### src/rtl/pong_pkg.sv
// Shared geometry defaults, velocity type and game state encoding for the pong datapath.
package pong_pkg;

  localparam int DEF_SCREEN_W   = 640;
  localparam int DEF_SCREEN_H   = 480;
  localparam int DEF_PADDLE_W   = 5;
  localparam int DEF_PADDLE_H   = 50;
  localparam int DEF_BALL_SIZE  = 4;
  localparam int DEF_P1_X       = 0;
  localparam int DEF_P2_X       = 635;
  localparam int DEF_PADDLE_STEP = 4;
  localparam int DEF_BALL_STEP  = 2;
  localparam int DEF_SCORE_HOLD = 60;
  localparam int DEF_WIN_SCORE  = 9;

  // 11-bit signed keeps "position + velocity" from wrapping below zero
  localparam int VEL_W = 11;
  typedef logic signed [VEL_W-1:0] vel_t;

  typedef enum logic [1:0] {
    ST_SERVE  = 2'd0,
    ST_PLAY   = 2'd1,
    ST_SCORED = 2'd2,
    ST_OVER   = 2'd3
  } pong_state_e;

  function automatic vel_t to_vel(input logic [9:0] pos);
    return vel_t'({1'b0, pos});
  endfunction

endpackage

### src/rtl/paddle_ctrl.sv
// One paddle: steps up/down on an enabled frame and clamps to the visible range.
module paddle_ctrl
  import pong_pkg::*;
#(
  parameter int SCREEN_H    = DEF_SCREEN_H,
  parameter int PADDLE_H    = DEF_PADDLE_H,
  parameter int PADDLE_STEP = DEF_PADDLE_STEP
) (
  input  logic       clk,
  input  logic       rst_n,
  input  logic       move_en,
  input  logic       up,
  input  logic       dn,
  output logic [9:0] y
);

  localparam int Y_MAX  = SCREEN_H - PADDLE_H;
  localparam int Y_INIT = Y_MAX / 2;

  logic [9:0] y_q, y_d;
  vel_t       y_next;

  always_comb begin
    y_d    = y_q;
    y_next = to_vel(y_q);
    // Both buttons held cancel each other out
    if (move_en && (up ^ dn)) begin
      y_next = up ? (y_next - vel_t'(PADDLE_STEP)) : (y_next + vel_t'(PADDLE_STEP));
      if (y_next < 0)
        y_d = '0;
      else if (y_next > vel_t'(Y_MAX))
        y_d = 10'(Y_MAX);
      else
        y_d = y_next[9:0];
    end
  end

  always_ff @(posedge clk) begin
    if (!rst_n) y_q <= 10'(Y_INIT);
    else        y_q <= y_d;
  end

  assign y = y_q;

endmodule

### src/rtl/pong_physics.sv
// Frame-stepped pong game: ball motion, wall/paddle reflection, scoring and serve flow.
module pong_physics
  import pong_pkg::*;
#(
  parameter int SCREEN_W    = DEF_SCREEN_W,
  parameter int SCREEN_H    = DEF_SCREEN_H,
  parameter int PADDLE_W    = DEF_PADDLE_W,
  parameter int PADDLE_H    = DEF_PADDLE_H,
  parameter int BALL_SIZE   = DEF_BALL_SIZE,
  parameter int P1_X        = DEF_P1_X,
  parameter int P2_X        = DEF_P2_X,
  parameter int PADDLE_STEP = DEF_PADDLE_STEP,
  parameter int BALL_STEP   = DEF_BALL_STEP,
  parameter int SCORE_HOLD  = DEF_SCORE_HOLD,
  parameter int WIN_SCORE   = DEF_WIN_SCORE
) (
  input  logic        pixel_clk,
  input  logic        rst_n,
  input  logic        frame_tick,
  input  logic        p1_up,
  input  logic        p1_dn,
  input  logic        p2_up,
  input  logic        p2_dn,
  input  logic        serve,
  output logic [9:0]  ball_x,
  output logic [9:0]  ball_y,
  output logic [9:0]  p1_y,
  output logic [9:0]  p2_y,
  output logic [3:0]  score_p1,
  output logic [3:0]  score_p2,
  output logic        point_pulse,
  output logic        game_over,
  output pong_state_e state_dbg
);

  localparam int BALL_X0 = (SCREEN_W - BALL_SIZE) / 2;
  localparam int BALL_Y0 = (SCREEN_H - BALL_SIZE) / 2;
  localparam int BY_MAX  = SCREEN_H - BALL_SIZE;
  localparam int LEFT_X  = P1_X + PADDLE_W;
  localparam int RIGHT_X = P2_X - BALL_SIZE;
  localparam int HOLD_W  = $clog2(SCORE_HOLD + 1);

  pong_state_e       state_q, state_d;
  logic [9:0]        bx_q, bx_d, by_q, by_d;
  vel_t              vx_q, vx_d, vy_q, vy_d;
  logic [3:0]        s1_q, s1_d, s2_q, s2_d;
  logic [HOLD_W-1:0] hold_q, hold_d;
  logic              loser_p1_q, loser_p1_d;
  logic              pp_q, pp_d, go_q, go_d;

  vel_t nx, ny;
  logic hit_p1, hit_p2, miss_l, miss_r, paddle_en;

  assign paddle_en = frame_tick && (state_q == ST_SERVE || state_q == ST_PLAY);

  paddle_ctrl #(.SCREEN_H(SCREEN_H), .PADDLE_H(PADDLE_H), .PADDLE_STEP(PADDLE_STEP)) u_paddle_p1 (
    .clk(pixel_clk), .rst_n(rst_n), .move_en(paddle_en), .up(p1_up), .dn(p1_dn), .y(p1_y)
  );

  paddle_ctrl #(.SCREEN_H(SCREEN_H), .PADDLE_H(PADDLE_H), .PADDLE_STEP(PADDLE_STEP)) u_paddle_p2 (
    .clk(pixel_clk), .rst_n(rst_n), .move_en(paddle_en), .up(p2_up), .dn(p2_dn), .y(p2_y)
  );

  always_comb begin
    state_d    = state_q;
    bx_d       = bx_q;
    by_d       = by_q;
    vx_d       = vx_q;
    vy_d       = vy_q;
    s1_d       = s1_q;
    s2_d       = s2_q;
    hold_d     = hold_q;
    loser_p1_d = loser_p1_q;
    pp_d       = 1'b0;
    miss_l     = 1'b0;
    miss_r     = 1'b0;
    nx         = to_vel(bx_q) + vx_q;
    ny         = to_vel(by_q) + vy_q;
    // Overlap is judged against the paddle position in force before this frame
    hit_p1 = (({1'b0, by_q} + 11'(BALL_SIZE)) > {1'b0, p1_y}) &&
             ({1'b0, by_q} < ({1'b0, p1_y} + 11'(PADDLE_H)));
    hit_p2 = (({1'b0, by_q} + 11'(BALL_SIZE)) > {1'b0, p2_y}) &&
             ({1'b0, by_q} < ({1'b0, p2_y} + 11'(PADDLE_H)));

    case (state_q)
      ST_SERVE: begin
        bx_d = 10'(BALL_X0);
        by_d = 10'(BALL_Y0);
        if (serve) state_d = ST_PLAY;
      end
      ST_PLAY: begin
        if (frame_tick) begin
          if (ny < 0) begin
            by_d = '0;
            vy_d = -vy_q;
          end else if (ny > vel_t'(BY_MAX)) begin
            by_d = 10'(BY_MAX);
            vy_d = -vy_q;
          end else begin
            by_d = ny[9:0];
          end
          bx_d = nx[9:0];
          if (vx_q < 0 && nx <= vel_t'(LEFT_X)) begin
            if (hit_p1) begin
              bx_d = 10'(LEFT_X);
              vx_d = -vx_q;
            end else begin
              miss_l = 1'b1;
            end
          end else if (vx_q > 0 && (nx + vel_t'(BALL_SIZE)) >= vel_t'(P2_X)) begin
            if (hit_p2) begin
              bx_d = 10'(RIGHT_X);
              vx_d = -vx_q;
            end else begin
              miss_r = 1'b1;
            end
          end
          // On a miss the ball stays where it was for the whole hold period
          if (miss_l || miss_r) begin
            bx_d       = bx_q;
            by_d       = by_q;
            vy_d       = vy_q;
            pp_d       = 1'b1;
            state_d    = ST_SCORED;
            hold_d     = '0;
            loser_p1_d = miss_l;
            if (miss_l && s2_q != 4'(WIN_SCORE)) s2_d = s2_q + 4'd1;
            if (miss_r && s1_q != 4'(WIN_SCORE)) s1_d = s1_q + 4'd1;
          end
        end
      end
      ST_SCORED: begin
        if (frame_tick) begin
          if (hold_q == HOLD_W'(SCORE_HOLD - 1)) begin
            hold_d = '0;
            if (s1_q == 4'(WIN_SCORE) || s2_q == 4'(WIN_SCORE)) begin
              state_d = ST_OVER;
            end else begin
              state_d = ST_SERVE;
              bx_d    = 10'(BALL_X0);
              by_d    = 10'(BALL_Y0);
              vx_d    = loser_p1_q ? -vel_t'(BALL_STEP) : vel_t'(BALL_STEP);
            end
          end else begin
            hold_d = hold_q + 1'b1;
          end
        end
      end
      ST_OVER: begin
        if (serve) begin
          state_d = ST_SERVE;
          s1_d    = '0;
          s2_d    = '0;
          bx_d    = 10'(BALL_X0);
          by_d    = 10'(BALL_Y0);
          vx_d    = vel_t'(BALL_STEP);
          vy_d    = vel_t'(BALL_STEP);
        end
      end
      default: state_d = ST_SERVE;
    endcase
    go_d = (state_d == ST_OVER);
  end

  always_ff @(posedge pixel_clk) begin
    if (!rst_n) begin
      state_q    <= ST_SERVE;
      bx_q       <= 10'(BALL_X0);
      by_q       <= 10'(BALL_Y0);
      vx_q       <= vel_t'(BALL_STEP);
      vy_q       <= vel_t'(BALL_STEP);
      s1_q       <= '0;
      s2_q       <= '0;
      hold_q     <= '0;
      loser_p1_q <= 1'b0;
      pp_q       <= 1'b0;
      go_q       <= 1'b0;
    end else begin
      state_q    <= state_d;
      bx_q       <= bx_d;
      by_q       <= by_d;
      vx_q       <= vx_d;
      vy_q       <= vy_d;
      s1_q       <= s1_d;
      s2_q       <= s2_d;
      hold_q     <= hold_d;
      loser_p1_q <= loser_p1_d;
      pp_q       <= pp_d;
      go_q       <= go_d;
    end
  end

  assign ball_x      = bx_q;
  assign ball_y      = by_q;
  assign score_p1    = s1_q;
  assign score_p2    = s2_q;
  assign point_pulse = pp_q;
  assign game_over   = go_q;
  assign state_dbg   = state_q;

endmodule

### config.mk
export PLATFORM = ihp-sg13g2
export DESIGN_NAME = pong_physics
export DESIGN_NICKNAME = d
export VERILOG_FILES = /design/src/rtl/pong_pkg.sv /design/src/rtl/paddle_ctrl.sv /design/src/rtl/pong_physics.sv
export SDC_FILE = /design/constraint.sdc
export NUM_CORES = 1
export LEC_CHECK = 0
export ABC_AREA = 1
export BUFFER_PORTS_ARGS = -buffer_cell sg13g2_buf_2
export CORE_MARGIN = 20
export CORE_UTILIZATION = 61
export CTS_BUF_LIST = sg13g2_buf_16
export CTS_CLUSTER_DIAMETER = 60
export DETAILED_ROUTE_END_ITERATION = 8
export HOLD_SLACK_MARGIN = 0.12
export PLACE_DENSITY = 0.82
export SKIP_CTS_REPAIR_TIMING = 1
export SLEW_MARGIN = 10
export SYNTH_ARGS = -nofsm -noshare
export SYNTH_HDL_FRONTEND = slang
export SYNTH_HIERARCHICAL = 1
export SYNTH_SLANG_ARGS = --single-unit
export TNS_END_PERCENT = 5
### constraint.sdc
create_clock -name pixel_clk -period 2.25 [get_ports pixel_clk]
set_clock_uncertainty 0.15 [all_clocks]
set_input_delay 0.45 -clock pixel_clk [delete_from_list [all_inputs] [get_ports pixel_clk]]
set_output_delay 0.45 -clock pixel_clk [all_outputs]
set_load 0.02 [all_outputs]
==> out/metrics.cfg, run 1 <==
[status]
status=finished, violations left
violations=max-fanout violations

[pwr]
worst_ir_drop_vdd_uv=10400
p_leak_nw=371
power_w=0.00718
power_density_nw_per_um2=507

[logic_synthesis]
synth_cell_types=32
netlist_top_cells_count=nand2_1 (256), inv_1 (119), nor2_1 (114)
syn_inst=1031
synth_xor_area_frac=0.0510
synth.top_cell.area_share=0.312
synth.avg_cell_area_um2=11.6
synth_most_common_cell=nand2_1
synth-simple-area-share=0.429
synth_area_leaders=dfrbpq_1 (31%), nand2_1 (16%), nand3_1 (7.8%), nor2_1 (6.9%), inv_1 (5.4%)
synth_top_area_cell=dfrbpq_1
ys_ff_latch=76
muxShareOfSynthArea=0
synth_comb_area_leader=simple AND/OR/NAND/NOR gates
synth_warnings=5
synth-seq-area-share=0.312
synthFlopType=dfrbpq_1
syn_area_um2=11900
synth-compound-area-share=0.106

[grt]
grt_pass1_wl_um=37700
grtUsageTotal=0.0982
grt_pass1_vias=6481
grt_max_degree=17
grt-busiest-layer=Metal2
grtUsagemetal3=0.161
grtUsagemetal2=0.238
grtUsagemetal4=0.00155
overflow=0
antenna_found_initial=0

[sta]
drv_slew=0
hold_viol=0
fin_crit_sh=0.948
max_slew_margin=0.883
worst_slew_pin_slew_ns=0.293
max_freq_mhz=469
rsz0062_at_grt=yes
setup_violations=0
post-route-min-period_ns=2.13
fin_setup_tns_ns=0
drv_fanout=1

[setup_path]
reg2reg_slack_ns=0.12
reg2reg_depth=18
r2r_end=vy_q[5]$_SDFFE_PN0P_
cp-startpoint=ball_y[2]$_SDFFE_PN1P_
r2r-start=ball_y[2]$_SDFFE_PN1P_
cp-endpoint=vy_q[5]$_SDFFE_PN0P_
critical_path.startpoint_type=flop
cp_max_fo=6
crit_type=reg -> reg
crit_required_ns=2.20
end_kind=flop
cp.arrival_ns=2.08

[floorplanning]
taps=0
pin_count=60
die-area_um2=32400
core_area_um2=19000
start_util=0.628
num_rows=36
fp.dieW_um=180
fp.dieH_um=180

[placement]
dp_hpwl_um=18400
place.port_buffers=56
gp_congestion=0.497

[detailed_routing]
wl_per_cell_um=18.9
dr.pass1.iters=4
via_count=6760
drtIter0Drc=384
drc=0
ant_nets=0
wl_um=23300
viasPerCell=5.48

[clock_network]
numCtsBuffers=17
cts_num_sinks=76
clk_latency_ns=0.22
cts_tree=built
path_clk_slew_ns=0.02
cts_root_buf=buf_16
htreeDepth=4
clockBufferDepth=2

[cells_and_area]
finish.net_count=1239
num_antenna_cells=0
drive_above_1_share=0.165
area_growth_pct=18.7
nFillCells=961

[flow_run]
drv_cap=0

[min_path]
hold_class=reg -> reg

cell usage in the layout, fill, tap and decap left out, types with 4 or more instances in the layout:
master,netlist,final
buf_4,5,4
buf_16,0,17
a21o_1,4,4
xor2_1,17,17
tiehi,3,76
dfrbpq_2,0,9
nand2_2,30,51
dfrbpq_1,76,67
nor3_2,2,4
nor3_1,20,18
nand4_1,6,6
nand3b_1,8,8
nand2b_1,20,20
buf_8,11,4
a21oi_1,68,66
nor2b_1,10,9
nand2_1,256,235
inv_1,119,120
a21oi_2,3,5
xnor2_1,25,25
nand3_1,103,103
nor2b_2,7,8
buf_1,17,74
and2_1,6,6
nor2_1,114,111
o21ai_1,31,31
a22oi_1,25,25
nor2_2,28,31
buf_2,6,65
state kept, by name (all words and copies together), names as in the netlist:
| signal | count |
|---|---|
| ball_y | 9 |
| ball_x | 10 |
| state_dbg | 2 |
| u_paddle_p2/y | 9 |
| vx_q | 10 |
| loser_p1_q | 1 |
| hold_q | 6 |
| point_pulse | 1 |
| score_p2 | 4 |
| u_paddle_p1/y | 9 |
| game_over | 1 |
| vy_q | 10 |
| score_p1 | 4 |
routing by layer:
layer   part of all wire  vias to the layer above  wire length [um]
Metal3              0.45                      139             10400
Metal4             0.037                        5               852
Metal2              0.52                     2955             12000
Metal5            0.0019                        -                44
Metal1                 -                     3661                 -
logic make-up after synthesis:
group | after synthesis
AND/OR/NAND/NOR | 617
buffers and inverters | 159
AO/OA/AOI/OAI | 131
flip-flops | 76
XOR/XNOR | 42
other | 6
worst min path at each step:
| stage | from | to | slack (ns) | depth (start not counted) |
|---|---|---|---|---|
| 3_5_place_dp | loser_p1_q$_SDFFE_PN0P_ | loser_p1_q$_SDFFE_PN0P_ | 0.15 | 2 |
| 4_1_cts | loser_p1_q$_SDFFE_PN0P_ | loser_p1_q$_SDFFE_PN0P_ | 0.16 | 2 |
| 3_3_place_gp | loser_p1_q$_SDFFE_PN0P_ | loser_p1_q$_SDFFE_PN0P_ | 0.14 | 2 |
| 5_1_grt | ball_x[0]$_SDFFE_PN0P_ | ball_x[0]$_SDFFE_PN0P_ | 0.18 | 2 |
| 2_1_floorplan | loser_p1_q$_SDFFE_PN0P_ | loser_p1_q$_SDFFE_PN0P_ | 0.13 | 2 |
| 6_report | loser_p1_q$_SDFFE_PN0P_ | loser_p1_q$_SDFFE_PN0P_ | 0.16 | 2 |
critical path, cell delays in order (launching register included):
cell      delay [ns]
dfrbpq_1        0.21
buf_8           0.10
nor2_1          0.04
o21ai_1         0.17
nand2_2         0.08
nand3_1         0.06
nand3_1         0.10
nand3_1         0.07
nand3_1         0.10
nand3_1         0.08
nand3_1         0.12
xor2_1          0.14
nand2_2         0.07
nor2_2          0.06
nor2b_2         0.14
buf_2           0.14
nand3_1         0.08
nand2_1         0.06
nor2_2          0.04
per-stage QoR:
| step | hold slack [ns] | util | instances | setup slack, ns | area, um^2 |
|---|---|---|---|---|---|
| floorplan | 0.132 | - | 1104 | 0.235 | 12500 |
| global placement | 0.143 | 0.683 | 1189 | 0.108 | 13000 |
| detailed placement | 0.154 | 0.683 | 1189 | 0.0479 | 13000 |
| CTS | 0.160 | 0.725 | 1210 | 0.0286 | 13800 |
| global route | 0.184 | 0.746 | 1233 | -0.0699 | 14200 |
| finish | 0.161 | 0.746 | 1233 | 0.117 | 14200 |
area by class of cell:
| cell class | instances | area (um^2) | area share |
|---|---|---|---|
| Multi-Input combinational cell | 790 | 7120 | 0.502 |
| Sequential cell | 76 | 3740 | 0.264 |
| Timing Repair Buffer | 147 | 1280 | 0.0902 |
| Clock buffer | 17 | 771 | 0.0544 |
| Inverter | 120 | 671 | 0.0474 |
| Tie cell | 79 | 573 | 0.0405 |
| Clock inverter | 4 | 21.8 | 0.00154 |
power breakdown:
group	switching [W]	total (W)	internal (W)
Combinational	0.00195	0.00323	0.00128
Sequential	0.000215	0.00240	0.00219
Clock	0.000450	0.00154	0.00109
No activity file was read; power rests on OpenSTA's default activity.
==> run 2, diff against run 1 <==
--- a/config.mk
+++ b/config.mk
@@ -9,4 +9,6 @@
 export BUFFER_PORTS_ARGS = -buffer_cell sg13g2_buf_2
+export CELL_PAD_IN_SITES_DETAIL_PLACEMENT = 0
+export CELL_PAD_IN_SITES_GLOBAL_PLACEMENT = 1
 export CORE_MARGIN = 20
-export CORE_UTILIZATION = 61
+export CORE_UTILIZATION = 46
 export CTS_BUF_LIST = sg13g2_buf_16
@@ -15,3 +17,3 @@
 export HOLD_SLACK_MARGIN = 0.12
-export PLACE_DENSITY = 0.82
+export PLACE_DENSITY_LB_ADDON = 0.1
 export SKIP_CTS_REPAIR_TIMING = 1
@@ -20,3 +22,2 @@
 export SYNTH_HDL_FRONTEND = slang
-export SYNTH_HIERARCHICAL = 1
 export SYNTH_SLANG_ARGS = --single-unit
--- a/constraint.sdc
+++ b/constraint.sdc
@@ -4,2 +4,2 @@
 set_output_delay 0.45 -clock pixel_clk [all_outputs]
-set_load 0.02 [all_outputs]
+set_load 0.005 [all_outputs]
==> run 2 against run 1 <==
The run still ends with max-fanout violations unresolved. Synthesized cell count is 1.3% lower. Combinational power is 13% higher. Maximum frequency is 3.3% lower. First-iteration DRC count is 33% lower. Critical path type unchanged. Highest routed layer is now Metal4.
==> out/metrics.cfg, run 2 <==
[status]
status=finished, violations left
violations=max-fanout violations

[clock_network]
cts_tree=built
htreeDepth=4  ; unchanged
clk_latency_ns=0.22  ; about the same
path_clk_slew_ns=0.03  ; about the same
numCtsBuffers=17  ; unchanged
cts_root_buf=buf_16
cts_num_sinks=76  ; unchanged
clockBufferDepth=2  ; unchanged

[min_path]
hold_end=loser_p1_q$_SDFFE_PN0P_
hold_class=reg -> reg
hold_depth=2  ; unchanged
hold_path.startpoint=loser_p1_q$_SDFFE_PN0P_

[sta]
max_freq_mhz=453  ; -3.3%
post-route-min-period_ns=2.21  ; +0.0735 ns
rsz0062_at_grt=yes
fin_crit_sh=0.981  ; +0.0327
hold_viol=0  ; unchanged
drv_fanout=1  ; unchanged
setup_violations=0  ; unchanged
drv_slew=0  ; unchanged
max_slew_margin=0.859  ; -0.0241
worst_slew_pin_slew_ns=0.353  ; +0.0603 ns

[floorplanning]
pin_count=60  ; unchanged
taps=0  ; unchanged
fp.dieH_um=201  ; +11%
num_rows=41  ; +14%
start_util=0.477  ; -0.151
die-area_um2=40200  ; +24%
core_area_um2=24800  ; +31%
fp.dieW_um=201  ; +11%

[grt]
grt_pass1_vias=6379  ; -1.6%
overflow=0  ; unchanged
grtUsagemetal2=0.183  ; -0.0548
grtUsagemetal4=0  ; -0.00155
grt_pass1_wl_um=38500  ; +2.2%
grtUsagemetal3=0.149  ; -0.0123
grtUsageTotal=0.0823  ; -0.0158
grt_max_degree=17  ; unchanged
grt-busiest-layer=Metal2
antenna_found_initial=0  ; unchanged

[placement]
place.port_buffers=56  ; unchanged
gp_congestion=0.502  ; +1.1%
placed_area_um2=12800  ; -1.7%
dp_hpwl_um=19400  ; +5.7%
place_inst=1165  ; -2.0%

[pwr]
p_leak_nw=731  ; +97%
switching_share=0.366  ; +0.00118
worst_ir_drop_vdd_uv=14200  ; +37%
power_switching_w=0.00280  ; +7.0%
clockPowerShare=0.205  ; -0.010
power_frac_comb=0.476  ; +0.026
power_density_nw_per_um2=546  ; +7.7%
power_frac_seq=0.319  ; -0.016
internal_power_w=0.00486  ; +6.4%

[setup_path]
end_kind=flop
cp.arrival_ns=2.16  ; +0.08 ns
reg2reg_slack_ns=0.04  ; -0.07 ns
reg2reg_depth=23  ; +5
crit_required_ns=2.20  ; about the same
crit_type=reg -> reg
cp_max_fo=5  ; -1
r2r_end=ball_x[7]$_SDFFE_PN0P_
critical_path.startpoint_type=flop
r2r-start=vx_q[1]$_SDFFE_PN1P_

[logic_synthesis]
synth.top_cell.area_share=0.314  ; +0.00243
syn_area_um2=11900  ; -0.77%
ys_ff_latch=76  ; unchanged
synthFlopType=dfrbpq_1
netlist_top_cells_count=nand2_1 (248), inv_1 (119), nor2_1 (112)
synth.avg_cell_area_um2=11.6  ; +0.49%
synth_top_area_cell=dfrbpq_1
synth_cell_types=32  ; unchanged
syn_inst=1018  ; -1.3%
synth_most_common_cell=nand2_1
synth_warnings=1  ; -4
synth_area_leaders=dfrbpq_1 (31%), nand2_1 (15%), nand3_1 (8.5%), nor2_1 (6.9%), inv_1 (5.5%)
synth-seq-area-share=0.314  ; +0.00243

[cells_and_area]
finalNonFillerCells=1211  ; -1.8%
drive_above_1_share=0.159  ; -0.00527
utilization=0.565  ; -0.181
num_antenna_cells=0  ; unchanged
area_growth_pct=18.4
final_cell_mix=nand2_1 (231), inv_1 (121), nand3_1 (111)
finish.net_count=1217  ; -1.8%
layout_commonest_cell=nand2_1
stdcell_area_um2=14000  ; -1.0%

[detailed_routing]
wl_per_cell_um=20.2  ; +7.0%
ant_nets=0  ; unchanged
wl_metal2_um=12300  ; +2.3%
dr.pass1.iters=4  ; unchanged
wl_um=24500  ; +5.0%
via_count=6438  ; -4.8%
drtIter0Drc=258  ; -33%
viasPerCell=5.32  ; -3.0%
drc=0  ; unchanged
metal3_length_um=11800  ; +14%
metal4_length_um=328  ; -62%

[flow_run]
drv_cap=0  ; unchanged

## run 2: through the flow
| stage | hold slack, ns | setup slack, ns | setup TNS [ns] | power (W) |
|---|---|---|---|---|
| finish | 0.160 | 0.0436 | 0 | 0.00766 |
| global route | 0.181 | -0.106 | -3.30 | 0.00822 |
| CTS | 0.164 | -0.0198 | -0.0820 | 0.00732 |
| detailed placement | 0.155 | -0.00146 | -0.00146 | 0.00572 |
| global placement | 0.150 | 0.0299 | 0 | 0.00572 |
| floorplan | 0.133 | 0.268 | 0 | 0.00504 |
## run 2: logic make-up (layout without fill, tap and decap cells)
family	count (synthesis)	in the layout	share of synthesized area
buffers and inverters	176	292	0.116
DFF	76	76	0.314
AOI/OAI and AO/OA	128	128	0.107
xor gates and xnor gates	45	45	0.0551
other	2	79	0.00122
and+or+nand+nor	591	591	0.407
## run 2: how the worst max path moves through the flow
stage          cells after the start                    from                       endpoint  slack (ns)
6_report                          23    vx_q[1]$_SDFFE_PN1P_         ball_x[7]$_SDFFE_PN0P_        0.04
5_1_grt                           21    vx_q[1]$_SDFFE_PN1P_         ball_y[5]$_SDFFE_PN1P_       -0.11
4_1_cts                           20    vx_q[1]$_SDFFE_PN1P_         ball_x[4]$_SDFFE_PN1P_       -0.02
3_5_place_dp                      20    vx_q[1]$_SDFFE_PN1P_         ball_x[3]$_SDFFE_PN1P_      -0.001
3_3_place_gp                      17  ball_y[1]$_SDFFE_PN1P_           vy_q[2]$_SDFFE_PN0P_        0.03
2_1_floorplan                     17                   p2_up  u_paddle_p2.y[4]$_SDFFE_PN1P_        0.27
## run 2: cell type report
class                   count  area (um^2)
fillers                  1519        10800
repair buffers            147         1390
inverters                 124          688
tie cells                  79          573
clock inverters             4         21.8
multi-input cells         764         6850
flip-flops and latches     76         3740
clock buffers              17          771
## run 2: power by group through the flow
stage	clock network, W	logic (W)	registers [W]
after floorplan	0	0.00268	0.00236
after global placement	0	0.00327	0.00244
after detailed placement	0	0.00327	0.00245
after CTS	0.00159	0.00329	0.00244
after global routing	0.00165	0.00409	0.00248
final	0.00157	0.00364	0.00244
## run 2: layer usage
layer | vias to the layer above | share of wire
Metal5 | - | 0
Metal4 | 0 | 0.013
Metal3 | 51 | 0.48
Metal2 | 2809 | 0.50
Metal1 | 3578 | -
## run 2: critical path, cell delays in order (launching register included)
cell	delay, ns
dfrbpq_2	0.22
nand2_2	0.07
nand2_2	0.07
nand3_1	0.06
nand2_2	0.07
nand2_2	0.04
nand2_2	0.05
nand3_1	0.06
buf_1	0.09
nand2_2	0.08
nor2_2	0.08
nand2_2	0.07
nor2_2	0.07
nand2_2	0.07
nand2_2	0.04
nor2b_2	0.12
nand3_1	0.12
nand2_2	0.07
nand2_2	0.12
buf_8	0.13
buf_1	0.08
nand3_1	0.06
nand2_2	0.06
nor2b_1	0.05
